$ cat src/rtl/fsm_xy_encoder_pkg.sv
// Shared constants for the x/y symbol encoder and its downstream Mealy FSM:
// one-hot state codes, symbol codes and the state/bit -> symbol/next-state table.
package fsm_xy_encoder_pkg;

  localparam logic [3:0] S0 = 4'b0001;
  localparam logic [3:0] S1 = 4'b0010;
  localparam logic [3:0] S2 = 4'b0100;
  localparam logic [3:0] S3 = 4'b1000;

  localparam logic [1:0] SYM_X    = 2'b10;
  localparam logic [1:0] SYM_Y    = 2'b01;
  localparam logic [1:0] SYM_IDLE = 2'b00;

  typedef enum logic [1:0] {
    CTL_IDLE = 2'd0,
    CTL_SEND = 2'd1,
    CTL_GAP  = 2'd2
  } ctl_state_e;

  // Returns {xy, next_state}; a non-one-hot state yields no symbol and S0.
  function automatic logic [5:0] next_sym(input logic [3:0] state, input logic b);
    logic [5:0] r;
    case (state)
      S0:      r = b ? {SYM_Y, S3} : {SYM_X, S2};
      S1:      r = b ? {SYM_X, S2} : {SYM_Y, S3};
      S2:      r = b ? {SYM_Y, S3} : {SYM_X, S1};
      S3:      r = b ? {SYM_X, S1} : {SYM_Y, S2};
      default: r = {SYM_IDLE, S0};
    endcase
    return r;
  endfunction

endpackage

$ cat src/rtl/fsm_xy_model.sv
// Shadow copy of the downstream FSM state: symbol lookup for the current bit
// plus the state register with advance, clear and illegal-state recovery.
module fsm_xy_model
  import fsm_xy_encoder_pkg::*;
(
  input  logic       clk,
  input  logic       rst_n,
  input  logic       i_bit,
  input  logic       i_en,
  input  logic       i_clr,
  output logic [1:0] o_sym,
  output logic [3:0] o_state,
  output logic       o_illegal
);

  logic [3:0] r_state;
  logic [5:0] w_lookup;

  assign w_lookup  = next_sym(r_state, i_bit);
  assign o_sym     = w_lookup[5:4];
  assign o_state   = r_state;
  assign o_illegal = ~$onehot(r_state);

  always_ff @(posedge clk or negedge rst_n) begin
    if (!rst_n) begin
      r_state <= S0;
    end else if (o_illegal || i_clr) begin
      r_state <= S0;
    end else if (i_en) begin
      r_state <= w_lookup[3:0];
    end
  end

endmodule

$ cat src/rtl/fsm_xy_encoder.sv
// Serialises handshaken data words into x/y symbols so the downstream FSM
// emits each bit on z; also predicts z and manages FSM resynchronisation.
module fsm_xy_encoder
  import fsm_xy_encoder_pkg::*;
#(
  parameter int DATA_W    = 8,
  parameter int GAP       = 0,
  parameter bit MSB_FIRST = 1'b1
)(
  input  logic              clk,
  input  logic              rst_n,
  input  logic [DATA_W-1:0] in_data,
  input  logic              in_valid,
  output logic              in_ready,
  input  logic              resync,
  output logic              x,
  output logic              y,
  output logic              sym_valid,
  output logic              expect_z,
  output logic              fsm_rst,
  output logic              busy,
  output logic [3:0]        model_state
);

  localparam int CW = $clog2(DATA_W + 1);
  localparam int GW = (GAP > 0) ? $clog2(GAP + 1) : 1;
  localparam logic [CW-1:0] CNT_LAST = CW'(DATA_W);
  localparam logic [GW-1:0] GAP_LAST = GW'(GAP);

  ctl_state_e        r_ctl;
  logic [DATA_W-1:0] r_shift;
  logic [CW-1:0]     r_cnt;
  logic [GW-1:0]     r_gap;
  logic              r_live;
  logic              r_pend;
  logic              r_fsm_rst;
  logic              r_x;
  logic              r_y;
  logic              r_sym_valid;
  logic              r_expect_z;

  logic              w_last;
  logic              w_ready_slot;
  logic              w_accept;
  logic              w_emit;
  logic              w_apply;
  logic              w_bit;
  logic              w_illegal;
  logic [1:0]        w_sym;
  logic [3:0]        w_model;

  function automatic logic head_bit(input logic [DATA_W-1:0] w);
    return MSB_FIRST ? w[DATA_W-1] : w[0];
  endfunction

  function automatic logic [DATA_W-1:0] drop_head(input logic [DATA_W-1:0] w);
    return MSB_FIRST ? (w << 1) : (w >> 1);
  endfunction

  // r_cnt counts symbols already on x/y, so w_last marks the final symbol cycle.
  assign w_last = (r_ctl == CTL_SEND) && (r_cnt == CNT_LAST);

  always_comb begin
    w_ready_slot = 1'b0;
    case (r_ctl)
      CTL_IDLE: w_ready_slot = 1'b1;
      CTL_SEND: w_ready_slot = (GAP == 0) && w_last;
      CTL_GAP:  w_ready_slot = (r_gap == GAP_LAST);
      default:  w_ready_slot = 1'b0;
    endcase
  end

  assign in_ready = w_ready_slot & r_live & ~r_pend & ~resync & ~r_fsm_rst & ~w_illegal;
  assign w_accept = in_valid & in_ready;
  assign w_bit    = w_accept ? head_bit(in_data) : head_bit(r_shift);
  assign w_emit   = w_accept | ((r_ctl == CTL_SEND) & ~w_last & ~w_illegal);
  assign w_apply  = (r_ctl == CTL_IDLE) & r_pend & ~w_illegal;

  fsm_xy_model u_model (
    .clk       (clk),
    .rst_n     (rst_n),
    .i_bit     (w_bit),
    .i_en      (w_emit),
    .i_clr     (w_apply),
    .o_sym     (w_sym),
    .o_state   (w_model),
    .o_illegal (w_illegal)
  );

  always_ff @(posedge clk or negedge rst_n) begin
    if (!rst_n) begin
      r_ctl       <= CTL_IDLE;
      r_cnt       <= '0;
      r_gap       <= '0;
      r_live      <= 1'b0;
      r_pend      <= 1'b0;
      r_fsm_rst   <= 1'b0;
      r_x         <= 1'b0;
      r_y         <= 1'b0;
      r_sym_valid <= 1'b0;
      r_expect_z  <= 1'b0;
    end else begin
      r_live      <= 1'b1;
      r_pend      <= (r_pend & ~w_apply) | resync;
      r_fsm_rst   <= w_apply;
      r_sym_valid <= w_emit;
      r_expect_z  <= w_emit & w_bit;
      {r_x, r_y}  <= w_emit ? w_sym : SYM_IDLE;
      if (w_accept) begin
        r_ctl <= CTL_SEND;
        r_cnt <= CW'(1);
      end else begin
        case (r_ctl)
          CTL_SEND: begin
            if (w_emit) begin
              r_cnt <= r_cnt + 1'b1;
            end else if (w_last) begin
              r_cnt <= '0;
              if (GAP > 0) begin
                r_ctl <= CTL_GAP;
                r_gap <= GW'(1);
              end else begin
                r_ctl <= CTL_IDLE;
              end
            end
          end
          CTL_GAP: begin
            if (r_gap == GAP_LAST) r_ctl <= CTL_IDLE;
            else                   r_gap <= r_gap + 1'b1;
          end
          default: r_ctl <= CTL_IDLE;
        endcase
      end
    end
  end

  always_ff @(posedge clk) begin
    if (w_accept) begin
      r_shift <= drop_head(in_data);
    end else if (w_emit) begin
      r_shift <= drop_head(r_shift);
    end
  end

  assign x           = r_x;
  assign y           = r_y;
  assign sym_valid   = r_sym_valid;
  assign expect_z    = r_expect_z;
  assign fsm_rst     = r_fsm_rst;
  assign busy        = (r_ctl != CTL_IDLE);
  assign model_state = w_model;

endmodule

$ cat config.mk
export PLATFORM = asap7
export DESIGN_NAME = fsm_xy_encoder
export DESIGN_NICKNAME = d
export VERILOG_FILES = /design/src/rtl/fsm_xy_encoder_pkg.sv /design/src/rtl/fsm_xy_model.sv /design/src/rtl/fsm_xy_encoder.sv
export SDC_FILE = /design/constraint.sdc
export NUM_CORES = 1
export LEC_CHECK = 0
export BUFFER_PORTS_ARGS = -buffer_cell BUFx2_ASAP7_75t_R
export CAP_MARGIN = 25
export CORE_UTILIZATION = 45
export CORNER = TC
export CTS_CLUSTER_DIAMETER = 40
export DETAILED_ROUTE_END_ITERATION = 7
export GPL_TIMING_DRIVEN = 1
export PLACE_DENSITY_LB_ADDON = 0.05
export SETUP_SLACK_MARGIN = 40.0
export SYNTH_ARGS = -nofsm -noshare
export SYNTH_HDL_FRONTEND = slang
export SYNTH_SLANG_ARGS = --single-unit
$ cat constraint.sdc
# times in ps, capacitances in fF
create_clock -name clk -period 360 [get_ports clk]
set_clock_uncertainty 5 [all_clocks]
set_input_delay 18 -clock clk [delete_from_list [all_inputs] [get_ports clk]]
set_output_delay 18 -clock clk [all_outputs]
set_load 2 [all_outputs]
==> results of run 1 <==
-- cells in the final DEF, fill, tap and decap left out, drive strengths merged --
| cell type | count |
|---|---|
| BUF | 48 |
| INV | 23 |
| TIEHI | 17 |
| DFFASRHQN | 16 |
| NOR2 | 13 |
| AND2 | 12 |
| AO21 | 10 |
| DFFHQN | 7 |
| AND3 | 7 |
| AND4 | 6 |
| NAND2 | 6 |
| AO221 | 6 |
| OA21 | 5 |
| OR3 | 4 |
| AND5 | 4 |
| AOI21 | 3 |
| OA211 | 3 |
| XOR2 | 3 |
| OR4 | 2 |
| XNOR2 | 2 |
| NAND3 | 2 |
| AO22 | 1 |
| AO31 | 1 |
| OA31 | 1 |
| AO32 | 1 |
-- final cells by class --
type                            instances  area (um^2)  area share (%)
Tap cell                               48         1.40            5.57
Sequential cell                        23         8.11            32.3
Timing Repair Buffer                   44         3.40            13.5
Clock buffer                            4        0.292            1.16
Tie cell                               17        0.744            2.96
Multi-Input combinational cell         92         10.2            40.5
Inverter                               23         1.01            4.01
-- sequential cells by signal, summed over array words and instances, names as in the netlist --
register / flops
y: 1
expect_z: 1
u_model.o_state: 4
x: 1
r_ctl: 1
sym_valid: 1
fsm_rst: 1
r_cnt: 4
r_live: 1
r_pend: 1
r_shift: 7
-- critical path, stage by stage, from the launching register on --
cell and delay, ps:
DFFASRHQNx1 80, XOR2x2 44, AO22x2 39, AND4x1 42, AO21x1 24, AND5x1 42, OR3x2 18
-- logic make-up (layout without fill, tap and decap cells) --
kind of cell | count (synthesis) | after routing | share of synthesized area (%)
other | 1 | 17 | 0.216
flip-flops | 23 | 23 | 40.0
XOR/XNOR | 5 | 5 | 4.03
AND/OR/NAND/NOR | 56 | 56 | 28.0
AO/OA/AOI/OAI | 31 | 31 | 18.1
buffers and inverters | 30 | 71 | 9.64
-- repair_timing --
action                                  CTS  global route
setup buffers                             0             2
endpoints found under the hold margin    24             3
hold buffers                             14             3
endpoints found under the setup margin    0             4
-- worst min path at each step --
stage,endpoint,slack [ps],cells past startpoint
3_3_place_gp,u_model.o_state[1],24,1
6_report,r_shift[5],2,3
2_1_floorplan,u_model.o_state[0],-14,0
4_1_cts,r_shift[6],1,3
5_1_grt,r_shift[7],0.01,3
3_5_place_dp,u_model.o_state[1],24,1
-- power by group --
part           internal, mW  total, mW  switching, mW  leakage (nW)
Combinational         0.112      0.231          0.119          13.9
Clock                0.0114     0.0336         0.0222         0.273
Sequential            0.115      0.139         0.0241          4.25
-- stage by stage --
step / std cells / hold slack (ps)
final: 251 / 2.42
after global routing: 251 / 0.0103
after CTS: 246 / 1.05
after detailed placement: 228 / 24.2
after global placement: 228 / 24.1
after floorplan: 162 / -13.7
-- layer usage --
metal	wire [um]	track usage (%)	share of wire, %	up-vias
M7	0	0	0	-
M6	0	0	0	0
M5	14	2.49	3.9	0
M4	23	2.00	6.4	17
M3	183	12.8	51	60
M2	139	12.9	39	810
M1	-	-	-	592
==> summary.md, run 1 <==
| Metric | Value |
|---|---|
| Number of gates resized after cts | 0 |
| Async SR Flop Fraction | 69.6% |
| Via-per-instance ratio | around 6 |
| Register-to-Register Path Depth | 6 |
| Antenna-violating nets left | 0 |
| Sequential share of the synthesized area | 40.0% |
| Placer Congestion | 0.483 |
| Max-Cap Viols | 0 |
| DR WL/cell | 1.43 um |
| Dpl cell area | 23.3 um^2 |
| Peak supply drop | ~0.0027 V |
| Final WS setup | 53.8 ps |
| Top-area cell type share of the netlist area | 29.9% |
| Crit Reg-Reg Endpoint | u_model.o_state[1] |
| Setup TNS | 0 ps |
| Synth-to-layout area growth | 23.9% |
| Nets@finish | around 220 |
| Share of layout cells above drive strength 1 | 38.9% |
| Max H-tree Level | 1 |
| Reg-to-Reg Start | u_model.o_state[0] |
| Main synth FF type | DFFASRHQNx1 |
| Utilization after layout | between 50% and 60% |
| Tmin final | a little over 300 ps |
| Root Buffer | BUFx2 |
| Leakage | 18.4 nW |
| Slew HR | 77.5% |
| Die H | 8.71 um |
| Max Fclk | 3270 MHz |
| Worst setup path startpoint | u_model.o_state[0] |
| WP data arrival | 338 ps |
| Worst min path class | primary input to register |
| Unrepaired setup endpoints after global routing | no |
| Slew Limit Fails | 0 |
| Largest cells by area after synthesis | DFFASRHQNx1, DFFHQNx1, NOR2x1 |
| GRT Util Overall | 6.21% |
| Detailed Route WL | 360 um |
| Maximum clock insertion buffer count | 2 |
| Drt drc | 0 |
| Setup Crit Path Kind | register to register |
| Yosys warnings | 1 |
| Cell count after synthesis | 146 |
| Die footprint | 75.9 um^2 |
| CP endpoint kind | register |
| TritonCTS sink count | 23 |
| Worst-path clk slew | 38 ps |
| Fill cell count | ~240 |
| Hold Crit Start | in_data[4] |
| # rows | 24 |
| Post-place setup slack | 45.7 ps |
| Slew @ Worst Pin | between 70 and 80 ps |
| Most frequent cells after synthesis | INVx1, DFFASRHQNx1, NOR2x1 |
| Starting Density | 47.1% |
| Synth cell types | 32 |
| Reg2reg setup slack | 54 ps |
| Total grt overflow | 0 |
| PwrDens | 16,100 mW/mm^2 |
| Period Utilization, post-route | 85.1% |
| CTS tree | done |
| Outcome | finished clean |
| Total vias in the final route | roughly 1,500 |
| CTS buffer count | 3 |
| Drt first pass iters | 4 |
| Synth area leader | DFFASRHQNx1 |
| DIE WIDTH | 8.71 um |
| Hpwl dp | 281 um |
| Final setup vio count | 0 |
| CP endpoint | u_model.o_state[1] |
| Largest net degree at the start of global routing | 17 |
| Diode count | 0 |
| Synth Register Bits | 23 |
| Top-count cell post-synth | INVx1 |
| Initial DRC count | 14 |
| Total power | 0.403 mW |
| Worst skew pair latency | 48 ps |
| Fin area | 25.1 um^2 |
| Core Region | 43.0 um^2 |
| Critical Path Start Type | register |
| Number of I/O port buffers | 22 |
| Number of global-route vias before repair | ~1,400 |
| Hold Vio Cnt, Final | 0 |
| Syn avg cell area | 0.139 um^2 |
| First-pass GRT wire length | between 600 and 700 um |
| Mapped Area | between 20 and 25 um^2 |
| IO Pins | 23 |
| Required time of the worst setup path | 392 ps |
| Critical-path maximum fanout | 9 |
No activity file was read; power rests on OpenSTA's default activity.
==> run 2: changes to the inputs <==
BUFFER_PORTS_ARGS = not set   (was -buffer_cell BUFx2_ASAP7_75t_R)
DONT_BUFFER_PORTS = 1   (was not set)
==> run 2 against run 1 <==
Against the previous run: design area decreased by 2.5%; combinational power grew 3%; largest power group unchanged; register-to-register slack worse by 4 ps; critical path depth unchanged; global-route usage rose by 0.32 points; clock power grew 33%; cell count shrank 3.6%; sequential power is essentially flat; highest routed layer unchanged; sequential share of layout area rose by 0.83 points.
==> summary.md, run 2 (synthesized netlist as in run 1, its figures left out) <==
| Metric | Value |
|---|---|
| Outcome | finished clean |
| Min Hold Slack | 3.63 ps (+1.21 ps) |
| Dpl cell area | 21.7 um^2 (-6.9%) |
| Synth-to-layout area growth | 20.8% |
| Drt first pass iters | 3 (-1) |
| Die footprint | 75.9 um^2 (unchanged) |
| Max H-tree Level | 1 (unchanged) |
| Total vias in the final route | 1,480 (+0.068%) |
| Setup Crit Path Kind | register to register |
| # rows | 24 (unchanged) |
| Sequential Area | 8.11 um^2 (unchanged) |
| Core Region | 43.0 um^2 (unchanged) |
| Required time of the worst setup path | 393 ps (about the same) |
| Unrepaired setup endpoints after global routing | no |
| Period Utilization, post-route | 86.3% (+1.2 points) |
| Slew @ Worst Pin | 73.7 ps (+1.80 ps) |
| Commonest cells after routing, fill and taps aside | BUFx2, INVx1, TIEHIx1, DFFASRHQNx1, NOR2x1 |
| Initial DRC count | 14 (unchanged) |
| Total power | 0.421 mW (+4.4%) |
| DR WL M4 | 26 um (+13%) |
| Final setup vio count | 0 (unchanged) |
| Fill cell count | 235 (-2.9%) |
| Gate power share | 56.2% (-1.1 points) |
| Starting Density | 47.1% (unchanged) |
| Nets@finish | 207 (-4.2%) |
| PwrDens | 17,200 mW/mm^2 (+7.1%) |
| Commonest non-fill, non-tap cell in the layout | BUFx2 |
| Placer Congestion | 0.482 (-0.14%) |
| Root Buffer | BUFx2 |
| Maximum clock insertion buffer count | 2 (unchanged) |
| Die H | 8.71 um (unchanged) |
| Share of layout cells above drive strength 1 | 36.1% (-2.8 points) |
| Post-Place Cells | 206 (-9.6%) |
| Worst skew pair latency | 51 ps (+3 ps) |
| WL M3 | 200 um (+9.3%) |
| DR WL/cell | 1.61 um (+12%) |
| IO Pins | 23 (unchanged) |
| Fin cells | 242 (-3.6%) |
| Psw | 0.171 mW (+3.3%) |
| CTS tree | done |
| Fin area | 24.5 um^2 (-2.5%) |
| Critical-path maximum fanout | 9 (unchanged) |
| Max reg flops | 7 (unchanged) |
| Footprint of the multi-input gates | 10.2 um^2 (unchanged) |
| Pint | 0.250 mW (+5.2%) |
| Clock power frac | 10.6% (+2.3 points) |
| Hpwl dp | 273 um (-2.9%) |
| Number of global-route vias before repair | 1,411 (-1.8%) |
| Leakage | 17.5 nW (-4.8%) |
| First-pass GRT wire length | 637 um (+4.3%) |
| Detailed Route WL | 389 um (+8.1%) |
| Max Fclk | 3220 MHz (-1.4%) |
| GRT Util Overall | 6.53% (+0.32 points) |
| Setup TNS | 0 ps (unchanged) |
| Slew HR | 77.0% (-0.56 points) |
| Via-per-instance ratio | 6.12 (+3.8%) |
| TritonCTS sink count | 23 (unchanged) |
| Critical Path Start Type | register |
| Register name with the most flops | r_shift |
| Max-Cap Viols | 0 (unchanged) |
| Drt drc | 0 (unchanged) |
| Number of I/O port buffers | 0 (-100%) |
| Diode count | 0 (unchanged) |
| Total grt overflow | 0 (unchanged) |
| Worst min path class | primary input to register |
| CP endpoint kind | register |
| Sw frac | 40.6% (-0.45 points) |
| Worst-path clk slew | 39 ps (about the same) |
| Number of gates resized after cts | 0 (unchanged) |
| Peak supply drop | 0.00299 V (+10%) |
| Hold Vio Cnt, Final | 0 (unchanged) |
| CTS buffer count | 3 (unchanged) |
| Wl on M2 | 146 um (+5.0%) |
| Largest net degree at the start of global routing | 17 (unchanged) |
| Tmin final | 311 ps (+4.32 ps) |
| Slew Limit Fails | 0 (unchanged) |
| Flop pwr share | 33.2% (-1.2 points) |
| WP data arrival | 343 ps (+5 ps) |
| Antenna-violating nets left | 0 (unchanged) |
| DIE WIDTH | 8.71 um (unchanged) |
[run 2: cell count changes in the layout (fill, tap and decap cells not counted), sizes merged]
| cell | previous run | this run |
|---|---|---|
| BUF | 48 | 39 |
[run 2: final cells by class]
| class | instances | area share [%] |
|---|---|---|
| inverter | 23 | 4.11 |
| clock buffer | 4 | 1.73 |
| sequential | 23 | 33.1 |
| timing repair buffer | 35 | 10.8 |
| tie | 17 | 3.04 |
| tap | 48 | 5.72 |
| multi-input combinational | 92 | 41.5 |
[run 2: timing repair]
action / CTS / global route
setup buffers: 1 / 2
hold buffers: 29 / 0
endpoints found under the setup margin: 2 / 10
endpoints found under the hold margin: 26 / 0
[run 2: final timing paths]
path | slack [ps] | startpoint | endpoint | depth (start not counted)
setup / recovery | 49 | u_model.o_state[1] | u_model.o_state[1] | 6
hold / removal | 4 | in_valid | r_ctl[0] | 2
setup reg to reg | 49 | u_model.o_state[1] | u_model.o_state[1] | 6
hold reg to reg | 59 | r_cnt[1] | r_cnt[1] | 1
max in group asynchronous | 289 | rst_n | u_model.o_state[0] | 4
min in group asynchronous | 11 | rst_n | expect_z | 4
[run 2: critical path, stage by stage, from the launching register on]
cell,delay [ps]
DFFASRHQNx1,88
XOR2x1,37
AO22x2,45
NAND3x2,31
AO21x1,30
AND5x1,42
OR3x2,18
[run 2: layer usage]
layer	vias to the layer above	share of wire, %	track usage, %
M7	-	0	0
M4	16	6.7	2.22
M2	824	38	13.3
M3	66	51	13.7
M6	0	0	0
M1	574	-	-
M5	0	4.1	2.43
[run 2: stage by stage]
stage | utilization, % | setup WS (ps)
global placement | 50.4 | 48.4
finish | 56.9 | 49.4
detailed placement | 50.4 | 42.0
floorplan | - | 49.6
CTS | 56.5 | 44.4
global route | 56.9 | 40.7
[run 2: power groups by stage]
stage | clock network, mW | logic, mW | registers (mW)
finish | 0.0447 | 0.237 | 0.140
global route | 0.0471 | 0.248 | 0.142
CTS | 0.0452 | 0.236 | 0.140
detailed placement | 0 | 0.210 | 0.144
global placement | 0 | 0.209 | 0.144
floorplan | 0 | 0.213 | 0.138
==> run 3: changes to the inputs <==
CORE_ASPECT_RATIO = 1.4   (was not set)
TNS_END_PERCENT = 1   (was not set)
==> run 3 against run 2 <==
Against the previous run: first-iteration DRC count grew 86%; utilization shrank 0.58 points; fmax shrank 2.1%; clock-buffer cell count did not move; clock power down 17%; total power down 2.5%; global-route usage decreased by 0.21 points; hold slack got worse by 0.45 ps; via count up 2.6%; die area up 0.50%.
==> summary.md, run 3 (synthesized netlist as in run 1, its figures left out) <==
| Metric | Value |
|---|---|
| Total vias in the final route | 1,518 (+2.6%) |
| Worst-path clk slew | 39 ps (about the same) |
| CTS buffer count | 3 (unchanged) |
| Worst setup path startpoint | u_model.o_state[0] |
| Number of I/O port buffers | 0 (unchanged) |
| Setup Crit Path Kind | register to register |
| CTS tree | done |
| GRT Util Overall | 6.33% (-0.21 points) |
| CP endpoint kind | register |
| Hold Vio Cnt, Final | 0 (unchanged) |
| Commonest cells after routing, fill and taps aside | BUFx2, INVx1, TIEHIx1, DFFASRHQNx1, NOR2x1 |
| Max H-tree Level | 1 (unchanged) |
| Initial DRC count | 26 (+12) |
| Wl on M2 | 137 um (-6.2%) |
| Drt first pass iters | 4 (+1) |
| Core Region | 44.0 um^2 (+2.2%) |
| PwrDens | 16,600 mW/mm^2 (-3.6%) |
| Share of layout cells above drive strength 1 | 36.4% (+0.33 points) |
| Nets@finish | 208 (+0.48%) |
| Drt drc | 0 (unchanged) |
| Via-per-instance ratio | 6.00 (-1.9%) |
| Required time of the worst setup path | 391 ps (-2 ps) |
| Root Buffer | BUFx2 |
| Largest net degree at the start of global routing | 17 (unchanged) |
| Diode count | 0 (unchanged) |
| TritonCTS sink count | 23 (unchanged) |
| First-pass GRT wire length | 618 um (-3.0%) |
| DR WL M4 | 31 um (+19%) |
| Starting Density | 46.1% (-1.0 points) |
| Final setup vio count | 0 (unchanged) |
| Max reg flops | 7 (unchanged) |
| Reg2reg setup slack | 43 ps (-7 ps) |
| Fill cell count | 238 (+1.3%) |
| Hpwl dp | 273 um (+0.11%) |
| Reg-to-Reg Start | u_model.o_state[0] |
| Critical-path maximum fanout | 9 (unchanged) |
| Max Fclk | 3150 MHz (-2.1%) |
| Tmin final | 317 ps (+6.55 ps) |
| # rows | 29 (+21%) |
| Number of global-route vias before repair | 1,434 (+1.6%) |
| Crit Reg-Reg Endpoint | u_model.o_state[1] |
| Maximum clock insertion buffer count | 2 (unchanged) |
| Hold Crit Start | in_valid |
| Post-place setup slack | 41.8 ps (-0.195 ps) |
| Leakage | 17.5 nW (-0.40%) |
| Period Utilization, post-route | 88.1% (+1.8 points) |
| Final WS setup | 42.9 ps (-6.55 ps) |
| Die footprint | 76.2 um^2 (+0.50%) |
| DIE WIDTH | 7.67 um (-12%) |
| Register name with the most flops | r_shift |
| Outcome | finished clean |
| Slew @ Worst Pin | 71.4 ps (-2.33 ps) |
| Placer Congestion | 0.508 (+5.3%) |
| Detailed Route WL | 388 um (-0.26%) |
| Unrepaired setup endpoints after global routing | yes |
| Commonest non-fill, non-tap cell in the layout | BUFx2 |
| Fin cells | 253 (+4.5%) |
| IO Pins | 23 (unchanged) |
| Slew HR | 77.7% (+0.73 points) |
| Worst skew pair latency | 50 ps (-2 ps) |
| WP data arrival | 348 ps (+5 ps) |
| Highest routed metal layer | M5 |
| Post-Place Cells | 215 (+4.4%) |
| Die H | 9.94 um (+14%) |
| Slew Limit Fails | 0 (unchanged) |
| Worst hold path cell count | 2 (unchanged) |
| Synth-to-layout area growth | 22.2% |
| Setup TNS | 0 ps (unchanged) |
| Utilization after layout | 56.3% (-0.58 points) |
| WL M3 | 206 um (+3.0%) |
| Peak supply drop | 0.00748 V (+150%) |
| Critical Path Start Type | register |
| Max-Cap Viols | 0 (unchanged) |
| Number of gates resized after cts | 0 (unchanged) |
| Min-Delay Endpoint | r_ctl[0] |
| Register-to-Register Path Depth | 6 (unchanged) |
| Total grt overflow | 0 (unchanged) |
| Worst min path class | primary input to register |
| Antenna-violating nets left | 0 (unchanged) |
| DR WL/cell | 1.53 um (-4.6%) |
| Min Hold Slack | 3.18 ps (-0.455 ps) |
run 3: worst max-delay path, stage by stage, from the launching register on:
cell and delay, ps:
DFFASRHQNx1 86, XOR2x2 46, AO22x2 39, AND4x1 42, AO21x1 24, AND5x1 42, OR3x2 18
run 3: final cells by class:
cell class                      count  area [um^2]  share of cell area [%]
Inverter                           23         1.01                    4.06
Timing Repair Buffer               36         2.73                    11.0
Multi-Input combinational cell     92         10.2                    41.0
Tap cell                           58         1.69                    6.83
Tie cell                           17        0.744                    3.00
Clock buffer                        4        0.321                    1.30
Sequential cell                    23         8.11                    32.7
run 3: how the worst max path moves through the flow:
stage / endpoint / slack (ps) / cells after the start
final: u_model.o_state[1] / 43 / 6
after global routing: r_shift[5] / 37 / 7
after CTS: r_cnt[3] / 41 / 6
after detailed placement: x / 42 / 6
after global placement: x / 44 / 6
after floorplan: r_cnt[3] / 50 / 8
run 3: metal layers:
metal,global-route usage (%),vias up
M6,0,0
M5,1.95,0
M7,0,-
M2,12.3,829
M1,-,578
M3,14.2,96
M4,1.97,15
run 3: where the power goes:
| part | switching (mW) | leakage [nW] | internal (mW) |
|---|---|---|---|
| Combinational | 0.119 | 12.9 | 0.113 |
| Sequential | 0.0265 | 4.25 | 0.114 |
| Clock | 0.0235 | 0.324 | 0.0136 |
| Total | 0.169 | 17.5 | 0.241 |
run 3: timing repair:
| item | CTS | global route |
|---|---|---|
| endpoints found under the hold margin | 26 | 1 |
| hold buffers | 28 | 1 |
| setup endpoints to repair | 2 | 7 |
| setup buffers | 2 | 3 |
run 3: per-stage QoR:
step                      power [mW]  cell area, um^2
final                          0.410             24.8
after global routing           0.426             24.8
after CTS                      0.408             24.4
after detailed placement       0.352             21.9
after global placement         0.352             21.9
after floorplan                0.351             21.0
